`src/rtl/genius_controller.sv`:
```
// Genius memory game controller.
// Moore FSM that sequences the datapath through setup, FPGA sequence playback,
// user input, checking and result display. Its outputs are the datapath
// control strobes. They are decoded from the state register only, so there is
// no combinational path from any input to any output.
module genius_controller (
  input  logic       CLOCK_50,
  input  logic       reset_n,
  input  logic       enter,
  input  logic       end_FPGA,
  input  logic       end_User,
  input  logic       end_time,
  input  logic       win,
  input  logic       match,
  output logic       R1,
  output logic       R2,
  output logic       E1,
  output logic       E2,
  output logic       E3,
  output logic       E4,
  output logic       SEL,
  output logic [3:0] state_o
);

  typedef enum logic [3:0] {
    INIT   = 4'd0,
    SETUP  = 4'd1,
    PREP   = 4'd2,
    SEQ    = 4'd3,
    PLAY   = 4'd4,
    CHECK  = 4'd5,
    NEXT   = 4'd6,
    EVAL   = 4'd7,
    RESULT = 4'd8
  } state_t;

  state_t state_q;
  state_t state_d;
  logic   enter_q;
  logic   enter_ev;

  // A held button advances SETUP/RESULT only once: react to its rising edge.
  assign enter_ev = enter & ~enter_q;

  // State register and enter-edge history, cleared asynchronously by reset.
  always_ff @(posedge CLOCK_50 or negedge reset_n) begin
    if (!reset_n) begin
      state_q <= INIT;
      enter_q <= 1'b0;
    end else begin
      state_q <= state_d;
      enter_q <= enter;
    end
  end

  // Next-state logic; unused encodings fall back to INIT.
  always_comb begin
    state_d = INIT;
    case (state_q)
      INIT:    state_d = SETUP;
      SETUP:   state_d = enter_ev ? PREP : SETUP;
      PREP:    state_d = SEQ;
      SEQ:     state_d = end_FPGA ? PLAY : SEQ;
      PLAY: begin
        if (end_time)      state_d = RESULT;
        else if (end_User) state_d = CHECK;
        else               state_d = PLAY;
      end
      CHECK:   state_d = match ? NEXT : RESULT;
      NEXT:    state_d = EVAL;
      // The round counter has already taken the NEXT increment when win is sampled here.
      EVAL:    state_d = win ? RESULT : PREP;
      RESULT:  state_d = enter_ev ? INIT : RESULT;
      default: state_d = INIT;
    endcase
  end

  // Moore output decode from the registered state only.
  always_comb begin
    R1  = 1'b0;
    R2  = 1'b0;
    E1  = 1'b0;
    E2  = 1'b0;
    E3  = 1'b0;
    E4  = 1'b0;
    SEL = 1'b1;
    case (state_q)
      INIT: begin
        R1 = 1'b1;
        R2 = 1'b1;
      end
      SETUP:   E1  = 1'b1;
      PREP:    R2  = 1'b1;
      SEQ:     E3  = 1'b1;
      PLAY:    E2  = 1'b1;
      NEXT:    E4  = 1'b1;
      RESULT:  SEL = 1'b0;
      default: ;
    endcase
  end

  assign state_o = state_q;

endmodule

```
`config.mk`:
```
export PLATFORM = asap7
export DESIGN_NAME = genius_controller
export DESIGN_NICKNAME = d
export VERILOG_FILES = /design/src/rtl/genius_controller.sv
export SDC_FILE = /design/constraint.sdc
export NUM_CORES = 1
export LEC_CHECK = 0
export BUFFER_PORTS_ARGS = -buffer_cell BUFx2_ASAP7_75t_R
export CORE_UTILIZATION = 30
export CORNER = BC
export DETAILED_ROUTE_END_ITERATION = 8
export GPL_TIMING_DRIVEN = 1
export HOLD_SLACK_MARGIN = 5.0
export PLACE_DENSITY = 0.65
export SYNTH_ARGS = -nofsm -noshare
export SYNTH_HDL_FRONTEND = slang
export SYNTH_SLANG_ARGS = --single-unit
```
`constraint.sdc`:
```
# times in ps, capacitances in fF
create_clock -name CLOCK_50 -period 130 [get_ports CLOCK_50]
set_input_delay 13 -clock CLOCK_50 [delete_from_list [all_inputs] [get_ports CLOCK_50]]
set_output_delay 13 -clock CLOCK_50 [all_outputs]
set_load 1 [all_outputs]
```
Yosys cells after proc, flatten, opt, wreduce, memory -nomap -nowiden
Index checks and enable logic that the tools add are counted.

Eq/ne operators: 8. Multiplexer cells: 15. Bitwise operators: 2. Reduce and logical (&&, ||, !) cells: 2.

Operators with widths (count): 4-bit case mux with 9 select lines (1); 4-bit by 3-bit equality test with 1-bit output, second input constant (4); 4-bit 2-to-1 mux (4); 4-bit by 2-bit equality test with 1-bit output, second input constant (2); 1-bit 2-to-1 mux (8); 4-bit by 1-bit equality test with 1-bit output, second input constant (1); 4-bit equality test, second input constant (1); 4-bit logical NOT (1); 3-bit 2-to-1 mux (1); 2-bit 2-to-1 mux (1); 2-bit OR reduction (1); 1-bit bitwise AND (1); 1-bit inverter (1).

Register bits after elaboration: 5. Input bits: 8. Output and inout bits: 11. Logic and storage cells: 29.

Longest topological paths before layout
Gate-level depths: netlist of run 1.

Word-level depth: 4. Gate-level depth with buffers: 5. Gate-level depth less buffers: 4.

Worst setup path before layout of run 1
Ideal clock, no wire load.

Path kind: register to register. Start: register state_q[3], in the netlist state_o[3]. End: register state_q[0], in the netlist state_o[0]. Arrival time: 121.9 ps. Data required time: 115.2 ps. Setup slack: -6.7 ps. Stages on the path, launching flop included: 4. Path buffers: 0. Period minus slack after synthesis: 136.7 ps. Cell sequence: DFFASRHQNx1 -> AND2x4 -> AND4x1 -> AO221x2.

Word-level cells in the longest chain between the ends: 2.

Ends and longest elaborated chain: from (decl) (RTL line 37) `state_t state_q;`; from (signal assigned) (RTL line 51) `state_q <= state_d;`; 4-bit equality test (tied with other cells) (RTL line 59) `case (state_q)`; 4-bit case mux with 9 select lines * (RTL line 59); named net state_d[0] (RTL line 38) `state_t state_d;`.

The timed path passes the listed nets; every way through them passes the cells marked *.

Final worst setup path of run 1
Start: register state_q[0], in the netlist state_o[0]. End: output port E3.

Word-level cells in the longest chain between the ends: 2.

Ends and longest elaborated chain: 4-bit by 2-bit equality test with 1-bit output (RTL line 87) `case (state_q)`; 1-bit 2-to-1 mux (RTL line 87); to (decl) (RTL line 19) `output logic E3,`.

No other way between the ends.

==> results of run 1 <==
Yosys cell counts (all sizes together):
library cell / count
INV: 9
AND3: 7
AND2: 5
DFFASRHQN: 5
AND4: 4
BUF: 3
AO221: 2
OA211: 2
OA21: 2
OR3: 2
AND5: 1
AO21: 1
NAND2: 1
NOR2: 1
OR4: 1
TIEHI: 1
logic make-up after synthesis:
logic type      share of synthesized area, %
other cells                            0.735
simple gates                            37.3
compound gates                          14.2
flops                                   31.9
buf+inv                                 15.9
worst max-delay path, stage by stage (launching register included):
cell	delay [ps]
DFFASRHQNx1_ASAP7_75t_R	46
BUFx3_ASAP7_75t_R	21
NOR2x1_ASAP7_75t_R	10
AND3x1_ASAP7_75t_R	23
BUFx3_ASAP7_75t_R	15
worst min path at each step:
stage | slack, ps | startpoint | depth (start not counted) | to
6_report | 8 | end_FPGA | 2 | state_o[2]$_DFF_PN0_
5_1_grt | 7 | end_FPGA | 2 | state_o[2]$_DFF_PN0_
4_1_cts | 8 | end_FPGA | 2 | state_o[2]$_DFF_PN0_
3_5_place_dp | 13 | reset_n | 1 | state_o[2]$_DFF_PN0_
3_3_place_gp | 14 | reset_n | 1 | state_o[2]$_DFF_PN0_
2_1_floorplan | -4 | reset_n | 0 | enter_q$_DFF_PN0_
cell type report:
class | count | area (um2) | share of cell area [%]
Sequential cell | 5 | 1.90 | 17.6
Inverter | 9 | 0.525 | 4.88
Multi-Input combinational cell | 29 | 3.12 | 29.0
Clock buffer | 4 | 0.292 | 2.71
Tap cell | 32 | 0.933 | 8.67
Tie cell | 5 | 0.219 | 2.03
Timing Repair Buffer | 39 | 3.78 | 35.1
stage by stage:
stage | total power, mW | worst slack [ps] | area [um2]
floorplan | 0.391 | -4.61 | 6.12
global placement | 0.506 | -7.16 | 8.66
detailed placement | 0.508 | -8.38 | 8.66
CTS | 0.709 | -23.1 | 10.7
global route | 0.742 | -27.5 | 10.8
finish | 0.716 | -22.9 | 10.8
registers in the layout, summed over array words and instances, names as in the netlist:
| name | count |
|---|---|
| state_o | 4 |
| enter_q | 1 |
per-layer routing:
metal  vias to the layer above  routed length, um  GRT usage, %
M6                           0                  0             0
M7                           -                  0             0
M4                           7                 12          2.63
M3                          30                 70          9.34
M5                           0                  5          1.45
M1                         245                  -             -
M2                         295                 53          8.78
repair_timing:
item,in CTS,in global routing
setup endpoints to repair,11,13
setup buffers,8,1
gates resized for setup,16,4
hold endpoints to repair,7,0
pin swaps,8,3
hold buffers,6,0
power by group:
part | total (mW) | internal (mW) | switching [mW]
Combinational | 0.555 | 0.348 | 0.207
Sequential | 0.0976 | 0.0843 | 0.0133
Clock | 0.0628 | 0.0403 | 0.0226
==> PnR_summary.wiki, run 1 <==
{| class="wikitable"
! Metric !! Value
|-
| Number of antenna diodes || 0
|-
| Final routed DRC violation total || 0
|-
| Number of primary I/O pins || 19
|-
| Clk sink count || 5
|-
| Number of slew-limit violations in the final report || 0
|-
| Number of hold-slack violations in the final timing report || 0
|-
| Final setup skew || 1.03 ps
|-
| Count of H-tree levels built during CTS || 1
|-
| Most area-consuming cells after synthesis || DFFASRHQNx1_ASAP7_75t_R (32%), AND3x1_ASAP7_75t_R (8.8%), BUFx6f_ASAP7_75t_R (7.4%), AND4x1_ASAP7_75t_R (6.9%), AND2x2_ASAP7_75t_R (5.9%)
|-
| Overall routing resource usage || between 4 and 5%
|-
| Height of the chip || 6.45 um
|-
| Final hold slack || between 8 and 9 ps
|-
| Cell depth of the worst flop-to-flop path || 6
|-
| Cts bufs inserted || 3
|-
| Number of placed cells counting well taps || about 110
|-
| Cells after synthesis || 47
|-
| End of the worst register-to-register path || state_o[1]$_DFF_PN0_
|-
| Fillers || 123
|-
| Starting density of the core || 31.5%
|-
| Weighted congestion at the end of routability-driven global placement || 0.482
|-
| Fraction of final layout cells with drive strength greater than 1 || 64.8%
|-
| Port Buffer Count || 18
|-
| Most frequent cells in the layout || BUFx2_ASAP7_75t_R (19), BUFx3_ASAP7_75t_R (14), BUFx6f_ASAP7_75t_R (10), AND3x1_ASAP7_75t_R (6), INVx1_ASAP7_75t_R (6)
|-
| Final setup violation count || 11
|-
| Fin util || 56.9%
|-
| Total iterations of the first detailed-routing run || 3
|-
| Critical-path maximum fanout || 4
|-
| Register-to-register path setup slack || -18 ps
|-
| Kind of critical path || flop to output pin
|-
| Global-route wire length before repair || 247 um
|-
| Cell row count || 16
|-
| Final setup slack of the worst path || -22.9 ps
|-
| Slew @ Worst Pin || 24.8 ps
|-
| Area inside the core boundary || 18.9 um2
|-
| Total die area || approximately 42 um2
|-
| Total vias in the final route || around 580
|-
| Final min period || 153 ps
|-
| Status || finished with violations
|-
| Crit. End Element || output pin
|-
| Portion of the post-synthesis area used by sequential elements || 31.9%
|-
| Routed vias/inst || 4.69
|-
| Launch point of the critical path || state_o[0]$_DFF_PN0_
|-
| Startpoint kind of the worst setup timing path || flop
|-
| Max clock buf depth || 2
|-
| Hpwl dp || 110 um
|-
| Worst slew margin || 92.3%
|-
| Number of global-route vias before repair || 588
|-
| Synth Warn # || 1
|-
| Clock transition at the registers of the reported paths || 8 ps
|-
| Setup total negative slack || -175 ps
|-
| WP data required || 117 ps
|-
| Fmax || 6.54 GHz
|-
| Violated checks || setup timing
|-
| Die width || 6.45 um
|-
| Synth unique cells || 22
|-
| Setup repair after global routing missed its margin || true
|-
| Hold Crit Class || input port to flop
|-
| Latest clock arrival within the worst-skew pair || 26 ps
|-
| Commonest non-fill, non-tap cell in the layout || BUFx2_ASAP7_75t_R
|-
| RR Startpoint || state_o[0]$_DFF_PN0_
|-
| Maximum number of pins on one net before global-route repair || 9
|-
| Maximum capacitance violations || 0
|-
| Syn-to-layout area delta || 80.9%
|-
| Power per unit of standard cell area || 66500 nW/um2
|-
| Dominant cell type by area after synthesis || DFFASRHQNx1_ASAP7_75t_R
|-
| Area share of the largest cell type after synthesis || between 30% and 40%
|-
| Count of routing violations after the opening detailed-route iteration || 9
|-
| Cell leakage power || 7.47 nW
|-
| Wire length reported by the detailed router || 142 um
|-
| Final antenna-violating net count || 0
|-
| Layout net count || 100
|-
| Post-route fraction of the period consumed by the critical path || 118%
|-
| Worst setup endpoint || E3
|-
| Total gr overflow || 0
|-
| Largest vdd supply drop || 15600 uV
|-
| WL per Instance || ~1.2 um
|-
| Clock root buffer || BUFx2_ASAP7_75t_R
|-
| Post-layout instance count excluding filler cells || ~120
|-
| Signal arrival time at the worst endpoint || 140 ps
|-
| Synth Register Bits || 5
|-
| Synth Cell Area || slightly below 6 um2
|-
| Avg Synthesized Cell Area || roughly 0.13 um2
|-
| CTS tree || built
|}
Note: power is estimated with default switching activity, not from simulation.
==> run 2, diff against run 1 <==
Settings changed: PLACE_DENSITY 0.65 to 0.63.
Clock period 130 ps to 155 ps, I/O delays scaled along.
==> run 2 against run 1 <==
Compared with the run above: the flow still finishes with violations (setup timing); sequential share of layout area grew 0.29 points; setup slack gained 22 ps; hold slack lost 1.2 ps; cell count is the same; first-iteration DRC count grew 78%; sequential power shrank 9.9%; via count grew 7.5%; highest routed layer unchanged.
==> PnR_summary.wiki, run 2 (synthesized netlist as in run 1, its figures left out) <==
{| class="wikitable"
! Metric !! Value
|-
| Layout net count || 100 (unchanged)
|-
| Area inside the core boundary || 18.9 um2 (unchanged)
|-
| Global-route M2 utilization || 9.68% (+0.90 points)
|-
| Post-route fraction of the period consumed by the critical path || 101%
|-
| M3 demand-to-capacity share in global routing || 7.04% (-2.3 points)
|-
| Setup repair after global routing missed its margin || true
|-
| Post-layout instance count excluding filler cells || 123 (unchanged)
|-
| End of the worst register-to-register path || state_o[0]$_DFF_PN0_
|-
| Critical-path maximum fanout || 8 (+4)
|-
| Routed vias/inst || 5.04 (+7.5%)
|-
| Cell leakage power || 7.08 nW (-5.3%)
|-
| Final setup skew || 0.942 ps (-0.0838 ps)
|-
| Crit. End Element || output pin
|-
| Starting density of the core || 31.5% (unchanged)
|-
| Maximum capacitance violations || 0 (unchanged)
|-
| Sum of M3 wire segment lengths after detailed routing || 71 um (+1.4%)
|-
| Highest-utilization routing layer at the global route stage || M2
|-
| Flip-flop count of the largest register after layout || 4 (unchanged)
|-
| Final antenna-violating net count || 0 (unchanged)
|-
| Largest vdd supply drop || 13100 uV (-16%)
|-
| Maximum number of pins on one net before global-route repair || 11 (+2)
|-
| Max clock buf depth || 2 (unchanged)
|-
| Status || finished with violations
|-
| Final Total Pwr || 589 uW (-18%)
|-
| Critical Path Max Stage Delay || 48 ps (+3 ps)
|-
| Total M4 wirelength after detailed routing || 18 um (+50%)
|-
| Fin util || 56.0% (-0.93 points)
|-
| Critical Path Slowest Stage Cell || DFFASRHQNx1_ASAP7_75t_R
|-
| Total gr overflow || 0 (unchanged)
|-
| Number of antenna diodes || 0 (unchanged)
|-
| Critical Path Stages || 4 (unchanged)
|-
| Total die area || 41.6 um2 (unchanged)
|-
| Weighted congestion at the end of routability-driven global placement || 0.512 (+6.3%)
|-
| Number of placed cells counting well taps || 101 (-3.8%)
|-
| Most frequent cells in the layout || BUFx2_ASAP7_75t_R (22), BUFx3_ASAP7_75t_R (15), INVx1_ASAP7_75t_R (6), BUFx6f_ASAP7_75t_R (6)
|-
| Signal arrival time at the worst endpoint || 140 ps (about the same)
|-
| M4 track utilization from global routing || 3.43% (+0.81 points)
|-
| Hold Crit Class || input port to asynchronous set/reset pin
|-
| Buffering stage count on the worst path with inverters included || 2 (unchanged)
|-
| Die width || 6.45 um (unchanged)
|-
| Fraction of final layout cells with drive strength greater than 1 || 67.0% (+2.2 points)
|-
| Hpwl dp || 105 um (-4.2%)
|-
| Number of global-route vias before repair || 543 (-7.7%)
|-
| Cell depth of the worst flop-to-flop path || 6 (unchanged)
|-
| Fmax || 6.41 GHz
|-
| Launch point of the critical path || state_o[0]$_DFF_PN0_
|-
| Clock transition at the registers of the reported paths || 9 ps (about the same)
|-
| Final min period || 156 ps
|-
| Series of cell instances along the critical path || BUFx6f, AND2x2, AND2x2, BUFx2
|-
| Total iterations of the first detailed-routing run || 3 (unchanged)
|-
| Number of slew-limit violations in the final report || 0 (unchanged)
|-
| Final hold slack || 6.84 ps (-1.21 ps)
|-
| Wire length reported by the detailed router || 153 um (+7.7%)
|-
| Kind of critical path || flop to output pin
|-
| Number of primary I/O pins || 19 (unchanged)
|-
| WL per Instance || 1.24 um (+7.7%)
|-
| Placed inst area || 8.25 um2 (-4.7%)
|-
| Final setup slack of the worst path || -0.911 ps (+21.9 ps)
|-
| Worst setup endpoint || E4
|-
| Final routed DRC violation total || 0 (unchanged)
|-
| Slew @ Worst Pin || 40.8 ps (+16.0 ps)
|-
| Most common cell on crit path || AND2x2_ASAP7_75t_R
|-
| Final setup violation count || 2 (-9)
|-
| Count of routing violations after the opening detailed-route iteration || 16 (+7)
|-
| Worst slew margin || 87.2% (-5.0 points)
|-
| Commonest non-fill, non-tap cell in the layout || BUFx2_ASAP7_75t_R
|-
| Detailed-routing wirelength on M2 || 54 um (+1.9%)
|-
| Height of the chip || 6.45 um (unchanged)
|-
| Port Buffer Count || 18 (unchanged)
|-
| Clock root buffer || BUFx2_ASAP7_75t_R
|-
| WP data required || 140 ps (+23 ps)
|-
| Power per unit of standard cell area || 55600 nW/um2 (-16%)
|-
| Startpoint kind of the worst setup timing path || flop
|-
| Final non-filler cell area || 10.6 um2 (-1.6%)
|-
| Count of H-tree levels built during CTS || 1 (unchanged)
|-
| Cts bufs inserted || 3 (unchanged)
|-
| Total vias in the final route || 620 (+7.5%)
|-
| Violated checks || setup timing
|-
| Overall routing resource usage || 4.49% (-0.053 points)
|-
| Number of hold-slack violations in the final timing report || 0 (unchanged)
|-
| Cell type group with the largest total delay on the critical path || flip-flops
|-
| Clk sink count || 5 (unchanged)
|-
| Fillers || 110 (-11%)
|-
| CTS tree || built
|-
| Syn-to-layout area delta || 77.9%
|-
| RR Startpoint || state_o[2]$_DFF_PN0_
|-
| Global-route wire length before repair || 233 um (-5.7%)
|-
| Latest clock arrival within the worst-skew pair || 26 ps (about the same)
|-
| Register-to-register path setup slack || 1 ps (+20 ps)
|-
| Cell row count || 16 (unchanged)
|}
run 2: power by group:
part / leakage, nW / switching [mW] / total (mW) / internal, mW
registers: 0.560 / 0.0172 / 0.0879 / 0.0707
clock network: 0.174 / 0.0196 / 0.0533 / 0.0338
logic: 6.34 / 0.170 / 0.448 / 0.278
total: 7.08 / 0.207 / 0.589 / 0.382
run 2: final cells by class:
cell class	count	area (um2)	share of cell area, %
tie cells	5	0.219	2.07
repair buffers	39	3.50	33.1
inverters	9	0.510	4.82
well taps	32	0.933	8.82
flip-flops and latches	5	1.90	17.9
multi-input cells	29	3.24	30.6
clock buffers	4	0.292	2.75
run 2: worst min path at each step:
stage	start	cells after the start	endpoint	slack, ps
CTS	reset_n	3	state_o[0]$_DFF_PN0_	6
finish	reset_n	3	state_o[1]$_DFF_PN0_	7
global route	reset_n	3	state_o[0]$_DFF_PN0_	6
floorplan	reset_n	0	enter_q$_DFF_PN0_	-1
global placement	reset_n	1	enter_q$_DFF_PN0_	16
detailed placement	reset_n	1	enter_q$_DFF_PN0_	16
run 2: repair_timing:
item | CTS | global route
hold endpoints to repair | 6 | 0
pin swaps | 3 | 6
setup buffers | 6 | 8
hold buffers | 4 | 0
resized for setup | 6 | 5
endpoints found under the setup margin | 5 | 6
run 2: tightest hold or removal path, stage by stage:
cell and delay, ps:
BUFx2_ASAP7_75t_R 10, BUFx2_ASAP7_75t_R 11, BUFx2_ASAP7_75t_R 17
run 2: routing by layer:
metal	vias up	part of all wire, %
M7	-	0
M6	0	0
M5	0	5.2
M4	15	12
M3	53	46
M2	307	35
M1	245	-
run 2: per-stage QoR:
stage	TNS, ps	setup WS [ps]
detailed placement	0	10.0
finish	-1.20	-0.911
floorplan	0	18.3
global route	-16.6	-4.14
global placement	0	10.1
CTS	-5.91	-3.71
==> run 3, diff against run 2 <==
Settings changed: CORE_MARGIN from default to 1.2, GPL_TIMING_DRIVEN 1 to 0.
==> run 3 against run 2 <==
Compared with the run above: cell count shrank 2.4%; hold slack is essentially flat; the run now ends clean; highest routed layer unchanged; largest cell class unchanged; critical path depth is the same; critical endpoint is now E2; sequential power is essentially flat; die area grew 13%; fmax grew 1.3%; global-route usage shrank 0.77 points; cell area shrank 0.28%.
==> PnR_summary.wiki, run 3 (synthesized netlist as in run 1, its figures left out) <==
{| class="wikitable"
! Metric !! Value
|-
| Status || finished clean
|-
| Routed vias/inst || 4.72 (-6.4%)
|-
| Number of global-route vias before repair || 536 (-1.3%)
|-
| Critical-path maximum fanout || 7 (-1)
|-
| Global-route wire length before repair || 229 um (-1.7%)
|-
| Number of antenna diodes || 0 (unchanged)
|-
| Clk sink count || 5 (unchanged)
|-
| Fillers || 107 (-2.7%)
|-
| Kind of critical path || flop to output pin
|-
| Die width || 6.85 um (+6.2%)
|-
| Setup repair after global routing missed its margin || true
|-
| Cts bufs inserted || 3 (unchanged)
|-
| Clock root buffer || BUFx2_ASAP7_75t_R
|-
| Latest clock arrival within the worst-skew pair || 26 ps (about the same)
|-
| Count of H-tree levels built during CTS || 1 (unchanged)
|-
| Wire length reported by the detailed router || 152 um (-0.65%)
|-
| Max clock buf depth || 2 (unchanged)
|-
| Slew @ Worst Pin || 34.0 ps (-6.81 ps)
|-
| Register-to-register path setup slack || 3 ps (+2 ps)
|-
| Cell leakage power || 7.11 nW (+0.43%)
|-
| Height of the chip || 6.85 um (+6.2%)
|-
| Final Total Pwr || 590 uW (+0.24%)
|-
| Power per unit of standard cell area || 55900 nW/um2 (+0.52%)
|-
| Starting density of the core || 33.6% (+2.1 points)
|-
| Signal arrival time at the worst endpoint || 138 ps (-2 ps)
|-
| Total gr overflow || 0 (unchanged)
|-
| Fmax || 6.50 GHz (+1.3%)
|-
| Maximum number of pins on one net before global-route repair || 11 (unchanged)
|-
| Commonest non-fill, non-tap cell in the layout || BUFx2_ASAP7_75t_R
|-
| Total iterations of the first detailed-routing run || 4 (+1)
|-
| Area inside the core boundary || 17.7 um2 (-6.3%)
|-
| Fraction of final layout cells with drive strength greater than 1 || 66.7% (-0.37 points)
|-
| Hold Crit Class || input port to asynchronous set/reset pin
|-
| Syn-to-layout area delta || 77.4%
|-
| Layout net count || 99 (-1.0%)
|-
| Cell depth of the worst flop-to-flop path || 6 (unchanged)
|-
| Most frequent cells in the layout || BUFx2_ASAP7_75t_R (21), BUFx3_ASAP7_75t_R (15), INVx1_ASAP7_75t_R (6)
|-
| Post-route fraction of the period consumed by the critical path || 99.3% (-1.3 points)
|-
| Final antenna-violating net count || 0 (unchanged)
|-
| Flip-flop count of the largest register after layout || 4 (unchanged)
|-
| Total vias in the final route || 566 (-8.7%)
|-
| Port Buffer Count || 18 (unchanged)
|-
| WP data required || 140 ps (about the same)
|-
| Hpwl dp || 105 um (-0.29%)
|-
| Count of routing violations after the opening detailed-route iteration || 18 (+2)
|-
| Startpoint kind of the worst setup timing path || flop
|-
| Final min period || 154 ps (-1.99 ps)
|-
| Overall routing resource usage || 3.72% (-0.77 points)
|-
| Largest vdd supply drop || 14600 uV (+12%)
|-
| Crit. End Element || output pin
|-
| Final setup skew || 1.02 ps (+0.0809 ps)
|-
| Number of primary I/O pins || 19 (unchanged)
|-
| Final routed DRC violation total || 0 (unchanged)
|-
| Clock transition at the registers of the reported paths || 9 ps (about the same)
|-
| Worst slew margin || 89.4% (+2.1 points)
|-
| Total die area || 46.9 um2 (+13%)
|-
| CTS tree || built
|-
| Weighted congestion at the end of routability-driven global placement || 0.449 (-12%)
|-
| Final setup violation count || 0 (-2)
|-
| Number of slew-limit violations in the final report || 0 (unchanged)
|-
| Number of hold-slack violations in the final timing report || 0 (unchanged)
|-
| WL per Instance || 1.27 um (+1.8%)
|-
| Cell row count || 15 (-1)
|-
| Maximum capacitance violations || 0 (unchanged)
|-
| Final hold slack || 6.85 ps (+0.00962 ps)
|}
[run 3: cell count changes in the layout (fill, tap and decap cells not counted)]
cell,delta
AND2x2_ASAP7_75t_R,-2
BUFx2_ASAP7_75t_R,-1
AND2x4_ASAP7_75t_R,+2
BUFx4f_ASAP7_75t_R,+1
INVx4_ASAP7_75t_R,+1
INVx3_ASAP7_75t_R,-1
BUFx6f_ASAP7_75t_R,-1
[run 3: layout make-up]
type | instances | area (um2) | share of cell area, %
tap | 30 | 0.875 | 8.29
multi-input combinational | 29 | 3.35 | 31.8
clock buffer | 4 | 0.292 | 2.76
buffer | 3 | 0.437 | 4.14
inverter | 9 | 0.525 | 4.97
timing repair buffer | 35 | 2.96 | 28.0
sequential | 5 | 1.90 | 18.0
tie | 5 | 0.219 | 2.07
[run 3: path summary, 6_finish.rpt]
path | start | endpoint
worst max register to register | state_o[2]$_DFF_PN0_ | state_o[0]$_DFF_PN0_
worst min register to register | enter_q$_DFF_PN0_ | state_o[1]$_DFF_PN0_
max in group asynchronous | reset_n | state_o[2]$_DFF_PN0_
worst min-delay path | reset_n | state_o[1]$_DFF_PN0_
worst max-delay path | state_o[0]$_DFF_PN0_ | E2
min in group CLOCK_50 | end_User | state_o[0]$_DFF_PN0_
[run 3: critical path: stages, from the launching register on]
cell and delay (ps):
DFFASRHQNx1_ASAP7_75t_R 49, BUFx6f_ASAP7_75t_R 21, BUFx6f_ASAP7_75t_R 14, AND3x4_ASAP7_75t_R 17, BUFx6f_ASAP7_75t_R 12
[run 3: what timing repair did]
action | CTS | global route
hold endpoints to repair | 6 | 0
gates resized for setup | 4 | 9
hold buffers | 4 | 0
pin swaps | 1 | 4
setup buffers | 7 | 5
cloned | 0 | 1
setup endpoints to repair | 5 | 6
[run 3: layer usage]
layer	wire length, um	global-route usage [%]
M6	0	0
M4	14	2.05
M2	58	7.79
M7	0	0
M5	9	2.11
M3	70	6.43
[run 3: power by group]
part / internal [mW] / switching, mW / leakage (nW)
clock: 0.0338 / 0.0194 / 0.174
sequential: 0.0707 / 0.0172 / 0.560
combinational: 0.277 / 0.173 / 6.37
[run 3: stage by stage]
step	setup TNS [ps]	setup slack (ps)	std cells	instance area [um2]	utilization, %
after floorplan	0	18.3	51	6.12	-
after global placement	0	12.1	99	8.31	46.9
after detailed placement	0	11.5	99	8.31	46.9
after CTS	-0.499	-0.307	114	9.71	54.8
after global routing	-10.5	-3.41	120	10.6	59.6
final	0	1.08	120	10.6	59.6
